===== src/rtl/rr_arb4_if.sv =====
// Request/grant bundle between requesters (master) and the 4-way arbiter (slave).
interface rr_arb4_if;
    logic [3:0] REQ;
    logic [3:0] GNT;
    logic [1:0] GIDX;
    logic       BUSY;

    modport master (output REQ, input GNT, GIDX, BUSY);
    modport slave  (input REQ, output GNT, GIDX, BUSY);
endinterface


===== src/rtl/rr_arb4.sv =====
// 4-way round-robin arbiter, grant held while owner requests; 1-cycle REQ->GNT, registered outputs.
// Optional hold-limit release compiled in with RR_ARB4_TIMEOUT_EN (MAX_HOLD cycles, then one idle cycle).
module rr_arb4 #(
    parameter int MAX_HOLD = 8
) (
    input  logic     CLK,
    input  logic     RST,
    rr_arb4_if.slave bus
);
`ifdef RR_ARB4_TIMEOUT_EN
    typedef enum logic [1:0] {IDLE = 2'd0, GRANT = 2'd1, RELEASE = 2'd2} state_t;
    localparam logic [3:0] HOLD_LAST = 4'(MAX_HOLD - 1);
    logic [3:0] hold_q;
`else
    typedef enum logic [1:0] {IDLE = 2'd0, GRANT = 2'd1} state_t;
`endif

    state_t     state_q;
    logic [1:0] ptr_q;
    logic [3:0] gnt_q;
    logic [1:0] gidx_q;
    logic       busy_q;

    logic [1:0] base;
    logic [1:0] win_idx;
    logic       win_vld;
    logic [3:0] win_oh;

    // On a handoff the departing owner becomes the pointer at the same edge,
    // so the search must already start from it rather than from ptr_q.
    always_comb begin
        base    = (state_q == GRANT) ? gidx_q : ptr_q;
        win_idx = base;
        for (int k = 4; k >= 1; k--) begin
            if (bus.REQ[base + 2'(k)]) win_idx = base + 2'(k);
        end
    end

    assign win_vld = |bus.REQ;
    assign win_oh  = 4'b0001 << win_idx;

    always_ff @(posedge CLK or posedge RST) begin
        if (RST) begin
            state_q <= IDLE;
            ptr_q   <= 2'b11;
            gnt_q   <= 4'b0000;
            gidx_q  <= 2'b00;
            busy_q  <= 1'b0;
`ifdef RR_ARB4_TIMEOUT_EN
            hold_q  <= 4'd0;
`endif
        end else begin
            case (state_q)
                GRANT: begin
                    if (!bus.REQ[gidx_q]) begin
                        ptr_q <= gidx_q;
                        if (win_vld) begin
                            gnt_q  <= win_oh;
                            gidx_q <= win_idx;
                            busy_q <= 1'b1;
`ifdef RR_ARB4_TIMEOUT_EN
                            hold_q <= 4'd0;
`endif
                        end else begin
                            state_q <= IDLE;
                            gnt_q   <= 4'b0000;
                            busy_q  <= 1'b0;
                        end
                    end
`ifdef RR_ARB4_TIMEOUT_EN
                    else if (hold_q == HOLD_LAST) begin
                        state_q <= RELEASE;
                        ptr_q   <= gidx_q;
                        gnt_q   <= 4'b0000;
                        busy_q  <= 1'b0;
                    end else begin
                        hold_q <= hold_q + 4'd1;
                    end
`endif
                end
                default: begin
                    if (win_vld) begin
                        state_q <= GRANT;
                        gnt_q   <= win_oh;
                        gidx_q  <= win_idx;
                        busy_q  <= 1'b1;
`ifdef RR_ARB4_TIMEOUT_EN
                        hold_q  <= 4'd0;
`endif
                    end else begin
                        state_q <= IDLE;
                        gnt_q   <= 4'b0000;
                        busy_q  <= 1'b0;
                    end
                end
            endcase
        end
    end

    assign bus.GNT  = gnt_q;
    assign bus.GIDX = gidx_q;
    assign bus.BUSY = busy_q;
endmodule


===== src/flat_wrapper.sv =====
// flat-port wrapper written by rule: the top's interface ports become plain ports
module rr_arb4_flat 
#(
    parameter int MAX_HOLD = 8
)
  (CLK, RST, bus_REQ, bus_GNT, bus_GIDX, bus_BUSY);
  rr_arb4_if bus_i ();
  input  logic CLK;
  input  logic RST;
  input wire logic [$bits(bus_i.REQ)-1:0] bus_REQ;
  output wire logic [$bits(bus_i.GNT)-1:0] bus_GNT;
  output wire logic [$bits(bus_i.GIDX)-1:0] bus_GIDX;
  output wire logic [$bits(bus_i.BUSY)-1:0] bus_BUSY;
  assign bus_i.REQ = bus_REQ;
  assign bus_GNT = bus_i.GNT;
  assign bus_GIDX = bus_i.GIDX;
  assign bus_BUSY = bus_i.BUSY;
  rr_arb4 #(.MAX_HOLD(MAX_HOLD)) u_core (.CLK(CLK), .RST(RST), .bus(bus_i));
endmodule

===== config.mk =====
export PLATFORM = ihp-sg13g2
export DESIGN_NAME = rr_arb4_flat
export DESIGN_NICKNAME = d
export VERILOG_FILES = /design/src/rtl/rr_arb4_if.sv /design/src/rtl/rr_arb4.sv /design/src/flat_wrapper.sv
export SDC_FILE = /design/constraint.sdc
export NUM_CORES = 1
export LEC_CHECK = 0
export BUFFER_PORTS_ARGS = -buffer_cell sg13g2_buf_2
export CAP_MARGIN = 10
export CORE_AREA = 20 20 83 86
export DETAILED_ROUTE_END_ITERATION = 16
export DIE_AREA = 0 0 103 106
export GPL_TIMING_DRIVEN = 0
export REMOVE_ABC_BUFFERS = 1
export SETUP_SLACK_MARGIN = 0.2
export SLEW_MARGIN = 20
export SYNTH_ARGS = -nofsm -noshare
export SYNTH_HDL_FRONTEND = slang
export SYNTH_SLANG_ARGS = --single-unit

===== constraint.sdc =====
create_clock -name CLK -period 1.1 [get_ports CLK]
set_clock_uncertainty 0.05 [all_clocks]
set_input_delay 0.33 -clock CLK [delete_from_list [all_inputs] [get_ports CLK]]
set_output_delay 0.33 -clock CLK [all_outputs]
set_load 0.05 [all_outputs]

==> results of run 1 <==
-- cell usage in the layout, fill, tap and decap left out, types with 2 or more instances in the layout --
cell,netlist,layout
o21ai_1,7,7
inv_1,4,4
dfrbpq_2,0,3
dfrbpq_1,10,7
buf_4,1,5
a21o_1,2,2
or2_1,5,5
buf_2,0,9
and2_1,5,2
and2_2,0,3
a221oi_1,2,2
nor2_1,2,2
buf_1,0,6
nand3_1,2,2
buf_8,0,3
a21oi_1,5,5
nand2_1,7,5
nand2_2,0,2
-- cells by family after synthesis --
family                 after synthesis  synth area share
multiplexers                         1           0.03825
flip-flops                          10            0.4918
AO/OA/AOI/OAI                       16            0.1639
buffers and inverters                5           0.03643
AND/OR/NAND/NOR                     28            0.2696
-- timing repair --
item	4_1_cts	5_1_grt
endpoints found under the setup margin	11	16
pin swaps	8	5
cloned	0	0
setup buffers	7	1
resized for setup	15	9
-- flip-flops by register name, summed over array words and instances, names as in the netlist --
name / cells
u_core.bus.GNT: 4
u_core.bus.GIDX: 2
u_core.ptr_q: 2
u_core.bus.BUSY: 1
u_core.state_q: 1
-- stage by stage --
step | power [uW] | hold WS (ns) | utilization | std cells
2_1_floorplan | 1164 | 0.2113 | - | 59
3_3_place_gp | 1305 | 0.2212 | 0.2889 | 71
3_5_place_dp | 1321 | 0.2278 | 0.2909 | 72
4_1_cts | 1595 | 0.2431 | 0.3303 | 82
5_1_grt | 1781 | 0.2627 | 0.3495 | 83
6_report | 1681 | 0.2369 | 0.3495 | 83
-- worst max-delay path, cell delays in order, from the launching register on --
cell and delay [ns]:
dfrbpq_2 0.23, or2_1 0.15, and2_2 0.11, a221oi_1 0.16, and2_2 0.17, a21o_1 0.10
-- area by class of cell --
type / instances / area, sq um / share of cell area
Clock buffer: 3 / 27.22 / 0.02063
Timing Repair Buffer: 21 / 286.7 / 0.2173
Inverter: 4 / 21.77 / 0.01651
Multi-Input combinational cell: 45 / 488.1 / 0.3700
Sequential cell: 10 / 495.3 / 0.3755
-- cell usage after synthesis (all sizes together) --
cell    instances
nand2b          1
or2             5
a21oi           5
nor2b           1
nor3            1
and4            1
a221oi          2
nor4            1
dfrbpq         10
o21ai           7
and2            5
buf             1
nand2           7
mux4            1
nand3           2
and3            1
inv             4
nor2            3
a21o            2
-- power by group through the flow --
stage	Combinational (uW)	Clock (uW)	Sequential [uW]
after CTS	727	124	744
after detailed placement	579	0	743
after global routing	880	137	764
after floorplan	294	0	870
final	812	122	747
after global placement	562	0	743
-- metal layers --
layer / track usage / vias up
Metal1: - / 266
Metal2: 0.06667 / 213
Metal3: 0.03785 / 16
Metal4: 0 / 2
Metal5: 0 / -
-- worst max-delay path by stage --
stage / slack (ns) / from / end / depth (start not counted)
after global placement: -0.18 / bus_REQ[3] / u_core.bus.GNT[2]$_DFFE_PP0P_ / 6
after floorplan: -0.12 / u_core.bus.GIDX[1]$_DFFE_PP0P_ / u_core.bus.GNT[2]$_DFFE_PP0P_ / 5
after global routing: -0.02 / u_core.state_q[0]$_DFFE_PP0P_ / u_core.bus.GNT[0]$_DFFE_PP0P_ / 5
after detailed placement: -0.19 / bus_REQ[3] / u_core.bus.GNT[2]$_DFFE_PP0P_ / 6
after CTS: 0.05 / u_core.state_q[0]$_DFFE_PP0P_ / u_core.bus.GNT[0]$_DFFE_PP0P_ / 5
final: 0.03 / u_core.state_q[0]$_DFFE_PP0P_ / u_core.bus.GNT[0]$_DFFE_PP0P_ / 5
==> results.py, run 1 <==
metrics = {
    "status": {
        "status": "complete, no violations",
    },
    "sta": {
        "period_share": 0.9689,
        "setup_viol": 0,
        "timing_hold_violations_final": 0,
        "slew_viol_final": 0,
        "tightest_slew_ns": 0.2181,
        "drv_fanout": 0,
        "fin_ws_ns": 0.03421,
        "rsz0062_at_grt": "true",
        "period_needed_ns": 1.066,
        "setup_tns_ns": 0,
        "relSlewSlack": 0.9130,
        "max_freq_mhz": 938.3,
    },
    "clocking": {
        "clock_latency_ns": 0.15,
        "cts_hold_buf": 0,
        "cts_root_buffer": "buf_2",
        "clock-sinks": 10,
        "cts_buffer_depth": 2,
        "clk_pin_slew_worst_paths_ns": 0.05,
        "cts_tree": "done",
        "htree_levels": 1,
        "numCtsBuffers": 3,
    },
    "setup_path": {
        "critPathKind": "flop to flop",
        "cp.arrival_ns": 1.06,
        "rr_worst_depth": 5,
        "reg2reg_to": "u_core.bus.GNT[0]$_DFFE_PP0P_",
        "cp_data_required_time_ns": 1.09,
        "rrSetupSlack_ns": 0.03,
        "cp-end-kind": "flop",
        "cp_max_fo": 7,
        "timing.rr.start": "u_core.state_q[0]$_DFFE_PP0P_",
        "worstSetupStartpointType": "flop",
    },
    "finish": {
        "fillers": 253,
        "area_growth_pct": 32.42,
        "insertedDiodeCount": 0,
        "drive_above_1_share": 0.3614,
        "fin_area_sq_um": 1319,
        "fin_nets": 91,
    },
    "detailed_routing": {
        "wl_metal2_um": 942,
        "wire_per_inst_um": 21.87,
        "wirelength_um": 1815,
        "highest_layer": "Metal5",
        "vias": 497,
        "ant_nets": 0,
        "metal3WireLength_um": 823,
        "drcViolationCount": 0,
        "drt_iter0_drc": 36,
        "firstDrtPassIters": 4,
        "vias_per_cell": 5.988,
        "wl_metal4_um": 47,
    },
    "yosys": {
        "ys_seq_area_frac": 0.4918,
        "ys_seq_elements": 10,
        "synth_cells": 60,
        "synth.area.top_cells": "dfrbpq_1 (49%), o21ai_1 (6.4%), nand2_1 (5.1%)",
        "syn_area_sq_um": 996.1,
        "yosys_warnings": 1,
        "synth_top_cell_area_share": 0.4918,
        "synth_top_area_cell": "dfrbpq_1",
        "avgSynthCellArea_sq_um": 16.60,
        "ys_types": 20,
    },
    "power_and_ir_drop": {
        "ir_drop_uv": 10340,
        "p_sw_frac": 0.3158,
        "pwr_density_cell_nw_per_um2": 1274,
        "internal_power_uw": 1150,
        "comb_power_share": 0.483,
        "p_clk_frac": 0.072,
        "seqPwrFrac": 0.444,
        "p_sw_uw": 530.8,
        "leakagePower_uw": 0.1601,
    },
    "floorplan": {
        "die_width_um": 103,
        "fp-row-count": 16,
        "num_io_pins": 13,
        "chipHeight_um": 106,
        "die-area_sq_um": 10920,
        "start_util": 0.2639,
        "num_tap_cells": 0,
        "coreArea_sq_um": 3774,
    },
    "global_route": {
        "globalRouteOverflowTotal": 0,
        "track_usage": 0.02505,
        "antenna_found_initial": 0,
        "grt_max_degree": 9,
        "grt_pass1_vias": 505,
        "grt_pass1_wl_um": 3045,
    },
    "min_path": {
        "whs_path_depth": 2,
        "hold_path_class": "flop to flop",
        "hold_path_end": "u_core.ptr_q[1]$_DFFE_PP1P_",
        "hp-start": "u_core.ptr_q[1]$_DFFE_PP1P_",
    },
    "placed_design": {
        "place_ws_ns": -0.1901,
        "place_area_sq_um": 1098,
        "dpl.hpwl_um": 1402,
        "io_buffers": 12,
        "gp_congestion": 0.4866,
    },
    "run": {
        "maxCapViolations": 0,
    },
}
Power figures use the tool's default switching activity.
==> run 2, diff against run 1 <==
- ABC_AREA: unset -> 1
==> run 2 against run 1 <==
  * The flow now finishes with violations (setup timing)
  * Final cell count rose by 54%
  * Wire length rose by 33%
  * Fmax fell by 15%
  * Non-clock buffer count rose by 6
  * Critical path depth rose by 6
  * Clock power barely moved
  * Sequential share of layout area fell by 7.2 points
  * Combinational power rose by 71%
  * Hold slack improved by 0.019 ns
  * Global-route usage rose by 0.70 points
  * Register-to-register slack got worse by 0.18 ns
  * Largest power group unchanged
==> results.py, run 2 <==
metrics = {
    "sta": {
        "rsz0062_at_grt": "true",
        "drv_fanout": 0,
        "tightest_slew_ns": 0.2544,
        "setup_viol": 6,
        "timing_hold_violations_final": 0,
        "fin_ws_ns": -0.1492,
        "relSlewSlack": 0.8985,
        "slew_viol_final": 0,
        "period_share": 1.136,
        "max_freq_mhz": 800.5,
        "hold_slack_ns": 0.2555,
        "period_needed_ns": 1.249,
    },
    "detailed_routing": {
        "wl_metal2_um": 1374,
        "metal3WireLength_um": 983,
        "firstDrtPassIters": 4,
        "wire_per_inst_um": 18.84,
        "vias": 675,
        "wirelength_um": 2412,
        "highest_layer": "Metal4",
        "ant_nets": 0,
        "wl_metal4_um": 55,
        "vias_per_cell": 5.273,
        "drcViolationCount": 0,
        "drt_iter0_drc": 93,
    },
    "finish": {
        "drive_above_1_share": 0.3828,
        "final_common_cell": "nand2_1",
        "largest_register_ffs": 4,
        "fin_area_sq_um": 1629,
        "area_growth_pct": 34.63,
        "mostFrequentLayoutCells": "nand2_1 (30), nand2_2 (13), buf_1 (11)",
        "insertedDiodeCount": 0,
        "fillers": 235,
        "fin_nets": 136,
    },
    "global_route": {
        "grt_max_degree": 9,
        "globalRouteOverflowTotal": 0,
        "track_usage": 0.03208,
        "grt_pass1_wl_um": 3816,
        "antenna_found_initial": 0,
        "grt_pass1_vias": 652,
    },
    "floorplan": {
        "chipHeight_um": 106,
        "start_util": 0.3207,
        "num_io_pins": 13,
        "die-area_sq_um": 10920,
        "coreArea_sq_um": 3774,
        "die_width_um": 103,
        "fp-row-count": 16,
        "num_tap_cells": 0,
    },
    "setup_path": {
        "cp.arrival_ns": 1.23,
        "cp_max_fo": 8,
        "rrSetupSlack_ns": -0.15,
        "cp_data_required_time_ns": 1.08,
        "critPathKind": "flop to flop",
        "cp-end-kind": "flop",
        "worstSetupStartpointType": "flop",
    },
    "yosys": {
        "avgSynthCellArea_sq_um": 12.35,
        "syn_area_sq_um": 1210,
        "ys_types": 18,
        "synth_top_cell_area_share": 0.4048,
        "synth-main-ff-cell": "dfrbpq_1",
        "synth_most_common_cell": "nand2_1",
        "ys_seq_elements": 10,
        "synth_cells": 98,
        "ys_seq_area_frac": 0.4048,
        "synth_top_area_cell": "dfrbpq_1",
        "synth_common_cells": "nand2_1 (35), inv_1 (11), dfrbpq_1 (10), nand2_2 (8), nor2_1 (8)",
        "yosys_warnings": 1,
        "synth.area.top_cells": "dfrbpq_1 (40%), nand2_1 (21%), nand2_2 (7.2%)",
    },
    "clocking": {
        "clock-sinks": 10,
        "clock_latency_ns": 0.15,
        "cts_buffer_depth": 2,
        "htree_levels": 1,
        "cts_hold_buf": 0,
        "numCtsBuffers": 3,
        "clk_pin_slew_worst_paths_ns": 0.05,
        "cts_root_buffer": "buf_2",
        "cts_tree": "done",
    },
    "run": {
        "maxCapViolations": 0,
    },
    "min_path": {
        "hold_path_class": "flop to flop",
    },
    "placed_design": {
        "io_buffers": 12,
        "dpl.hpwl_um": 1738,
        "gp_congestion": 0.4951,
        "place_area_sq_um": 1326,
        "place_ws_ns": -0.2500,
    },
    "power_and_ir_drop": {
        "leakagePower_uw": 0.1457,
        "ir_drop_uv": 12090,
        "internal_power_uw": 1363,
        "p_sw_frac": 0.4035,
        "p_sw_uw": 922.2,
        "pwr_density_cell_nw_per_um2": 1403,
        "comb_power_share": 0.609,
        "p_clk_frac": 0.053,
        "seqPwrFrac": 0.337,
    },
    "status": {
        "status": "complete, but fails checks",
        "violations": "setup timing",
    },
}
run 2: cell types whose count changed in the layout (fill, tap and decap cells not counted), moves of 3 or more:
cell / before / now
and2_2: 3 / 0
a21oi_1: 5 / 1
or2_1: 5 / 0
nand2_1: 5 / 30
inv_1: 4 / 9
nand2_2: 2 / 13
buf_1: 6 / 11
nor2_2: 1 / 8
run 2: critical path, cell delays in order, from the launching register on:
cell      delay [ns]
dfrbpq_2        0.24
inv_4           0.04
nand2_2         0.03
nand2_2         0.12
xnor2_1         0.17
nand2_2         0.10
nand2_2         0.04
nand2b_2        0.04
nand2_2         0.04
nand3_1         0.12
buf_1           0.10
o21ai_1         0.03
run 2: kinds of logic (layout without fill, tap and decap cells):
| family | after synthesis | after routing | share of synthesized area |
|---|---|---|---|
| simple gates | 63 | 63 | 0.4318 |
| buf+inv | 13 | 43 | 0.06447 |
| compound gates | 11 | 11 | 0.08693 |
| flops | 10 | 10 | 0.4048 |
| xor+xnor | 1 | 1 | 0.01199 |
run 2: layout make-up:
cell class,instances,area [sq um],share of cell area
multi-input combinational,75,680.4,0.4176
sequential,10,495.3,0.3040
timing repair buffer,27,341.1,0.2094
inverter,13,85.28,0.05234
clock buffer,3,27.22,0.01670
run 2: path summary, 6_finish.rpt:
path	startpoint	endpoint	cells past startpoint
min	u_core.bus.GNT[2]$_DFFE_PP0P_	u_core.bus.GNT[2]$_DFFE_PP0P_	2
min reg2reg	u_core.bus.GNT[2]$_DFFE_PP0P_	u_core.bus.GNT[2]$_DFFE_PP0P_	2
max reg2reg	u_core.state_q[0]$_DFFE_PP0P_	u_core.bus.GIDX[1]$_DFFE_PP0P_	11
max in group asynchronous	RST	u_core.bus.GNT[1]$_DFFE_PP0P_	3
min in group asynchronous	RST	u_core.bus.GNT[3]$_DFFE_PP0P_	2
max	u_core.state_q[0]$_DFFE_PP0P_	u_core.bus.GIDX[1]$_DFFE_PP0P_	11
run 2: routing by layer:
metal / vias to the layer above / GRT usage
Metal2: 294 / 0.08966
Metal4: 0 / 0
Metal1: 371 / -
Metal5: - / 0
Metal3: 10 / 0.04542
run 2: through the flow:
step,setup TNS (ns),total power [uW],utilization,instances
2_1_floorplan,-1.001,1552,-,98
3_3_place_gp,-1.070,1758,0.3495,110
3_5_place_dp,-1.225,1780,0.3514,111
4_1_cts,-0.6608,2050,0.3880,122
5_1_grt,-1.514,2445,0.4317,128
6_report,-0.7415,2285,0.4317,128
run 2: power by group through the flow:
stage	Sequential (uW)	Clock, uW	Combinational [uW]
3_3_place_gp	769	0	989
2_1_floorplan	925	0	627
3_5_place_dp	772	0	1010
4_1_cts	772	125	1150
6_report	771	121	1390
5_1_grt	781	139	1530
run 2: repair_timing:
action | in CTS | in global routing
setup buffers | 8 | 6
endpoints found under the setup margin | 11 | 15
pin swaps | 8 | 8
gates resized for setup | 11 | 20
==> run 3, diff against run 2 <==
- clock period: 1.1 -> 1.25 ns (I/O delays scaled with it)
==> run 3 against run 2 <==
  * The flow now finishes without violations
  * Count of clock-buffer cells in the layout stayed put
  * Die area stayed put
  * Sequential power is 13% lower
  * Power is 7.3% lower
  * Hold slack worse by 0.0053 ns
  * Register-to-register slack better by 0.16 ns
  * Worst setup slack better by 0.16 ns
  * Global-route usage hardly changed
  * Clock power is 11% lower
  * Sequential cell count stayed put
  * Core utilization is 1.9 points higher
  * Critical endpoint is now u_core.bus.GNT[3]$_DFFE_PP0P_
  * Largest cell class unchanged
  * Highest routed layer unchanged
==> results.py, run 3 (synthesized netlist as in run 2, its figures left out) <==
metrics = {
    "status": {
        "status": "complete, no violations",
    },
    "global_route": {
        "grt_pass1_vias": 665,
        "globalRouteOverflowTotal": 0,
        "antenna_found_initial": 0,
        "grt_pass1_wl_um": 3880,
        "track_usage": 0.03256,
        "grt_max_degree": 9,
    },
    "run": {
        "maxCapViolations": 0,
    },
    "floorplan": {
        "num_io_pins": 13,
        "fp-row-count": 16,
        "start_util": 0.3207,
        "chipHeight_um": 106,
        "die_width_um": 103,
        "die-area_sq_um": 10920,
        "coreArea_sq_um": 3774,
        "num_tap_cells": 0,
    },
    "sta": {
        "max_freq_mhz": 806.7,
        "hold_slack_ns": 0.2501,
        "tightest_slew_ns": 0.2273,
        "rsz0062_at_grt": "true",
        "drv_fanout": 0,
        "slew_viol_final": 0,
        "period_share": 0.9917,
        "setup_tns_ns": 0,
        "period_needed_ns": 1.240,
        "setup_viol": 0,
        "relSlewSlack": 0.9094,
        "timing_hold_violations_final": 0,
    },
    "clocking": {
        "cts_root_buffer": "buf_2",
        "cts_hold_buf": 0,
        "cts_tree": "done",
        "clock_latency_ns": 0.16,
        "clk_pin_slew_worst_paths_ns": 0.05,
        "numCtsBuffers": 3,
        "clock-sinks": 10,
        "cts_buffer_depth": 2,
        "htree_levels": 1,
    },
    "setup_path": {
        "slowest_delay_ns": 0.23,
        "cp-end-kind": "flop",
        "cp_slowest_cell": "dfrbpq_2",
        "cp_max_fo": 6,
        "critPathKind": "flop to flop",
        "timing.rr.start": "u_core.state_q[0]$_DFFE_PP0P_",
        "cp-startpoint": "u_core.state_q[0]$_DFFE_PP0P_",
        "cp_cell_sequence": "inv_4 > nand2_2 > nand2_2 > buf_1 > nand2b_1 > nand2_2 > nor2_2 > nor2_2 > nand2_2 > nand3_1 > nand2_2 > inv_1 > o21ai_1",
        "worstSetupStartpointType": "flop",
        "path_common_cell": "nand2_2",
        "cp.arrival_ns": 1.21,
        "cp_data_required_time_ns": 1.23,
    },
    "placed_design": {
        "gp_congestion": 0.4951,
        "dpl.hpwl_um": 1738,
        "dp_cells": 111,
        "io_buffers": 12,
    },
    "detailed_routing": {
        "vias": 704,
        "vias_per_cell": 5.333,
        "ant_nets": 0,
        "drt_iter0_drc": 61,
        "wirelength_um": 2546,
        "firstDrtPassIters": 4,
        "drcViolationCount": 0,
        "wire_per_inst_um": 19.29,
    },
    "finish": {
        "mostFrequentLayoutCells": "nand2_1 (25), nand2_2 (18), buf_2 (17)",
        "largest_register_ffs": 4,
        "insertedDiodeCount": 0,
        "final_common_cell": "nand2_1",
        "drive_above_1_share": 0.4394,
        "fillers": 236,
        "layout.area.seq_sq_um": 493.5,
        "area_growth_pct": 40.63,
        "multi_input_area_sq_um": 714.9,
        "layout.cells.non_filler": 132,
        "fin_nets": 140,
    },
    "power_and_ir_drop": {
        "power_uw": 2118,
        "leakagePower_uw": 0.1420,
        "pwr_density_cell_nw_per_um2": 1245,
        "ir_drop_uv": 10450,
    },
    "min_path": {
        "hp-start": "u_core.bus.GNT[2]$_DFFE_PP0P_",
        "hold_path_class": "flop to flop",
    },
}
==> run 3: changes by cell type in the layout (fill, tap and decap cells not counted), sizes merged <==
cell  change
buf       +4
==> run 3: worst max-delay path: cells and delay by family, from the launching register on <==
| kind | cells | cell delay, ns |
|---|---|---|
| AOI/OAI and AO/OA | 1 | 0.08 |
| DFF | 1 | 0.23 |
| buffers and inverters | 3 | 0.18 |
| and+or+nand+nor | 9 | 0.57 |
==> run 3: final timing paths <==
| path | end | slack, ns | cells past startpoint |
|---|---|---|---|
| max | u_core.bus.GNT[3]$_DFFE_PP0P_ | 0.01 | 13 |
| min | u_core.bus.GNT[2]$_DFFE_PP0P_ | 0.25 | 2 |
| max reg2reg | u_core.bus.GNT[3]$_DFFE_PP0P_ | 0.01 | 13 |
| min reg2reg | u_core.bus.GNT[2]$_DFFE_PP0P_ | 0.25 | 2 |
| max in group asynchronous | u_core.bus.GNT[0]$_DFFE_PP0P_ | 0.44 | 3 |
| min in group asynchronous | u_core.bus.GNT[3]$_DFFE_PP0P_ | 0.42 | 2 |
==> run 3: report_power, final <==
part | internal (uW) | switching (uW) | total [uW]
Clock | 47.6 | 60.4 | 108
Combinational | 595 | 741 | 1340
Sequential | 623 | 51.4 | 674
Total | 1270 | 853 | 2120
==> run 3: routing by layer <==
layer,global-route usage,part of all wire,routed length (um),vias up
Metal5,0,0,0,-
Metal4,0.0009195,0.029,73,0
Metal3,0.04477,0.40,1027,14
Metal2,0.09195,0.57,1444,308
Metal1,-,-,-,382
==> run 3: what timing repair did <==
item,in CTS,in global routing
setup endpoints to repair,7,10
pin swaps,11,11
resized for setup,14,20
gates cloned,0,0
setup buffers,12,6
==> run 3: layout make-up <==
cell class | instances | share of cell area
inverters | 13 | 0.04904
repair buffers | 31 | 0.2249
flip-flops and latches | 10 | 0.2900
clock buffers | 3 | 0.01599
multi-input cells | 75 | 0.4200
==> run 3: through the flow <==
stage | setup WS, ns | instance area [sq um] | utilization
2_1_floorplan | -0.03162 | 1210 | -
3_3_place_gp | -0.1434 | 1319 | 0.3495
3_5_place_dp | -0.1450 | 1326 | 0.3514
4_1_cts | 0.02874 | 1488 | 0.3942
5_1_grt | -0.1028 | 1702 | 0.4510
6_report | 0.01034 | 1702 | 0.4510
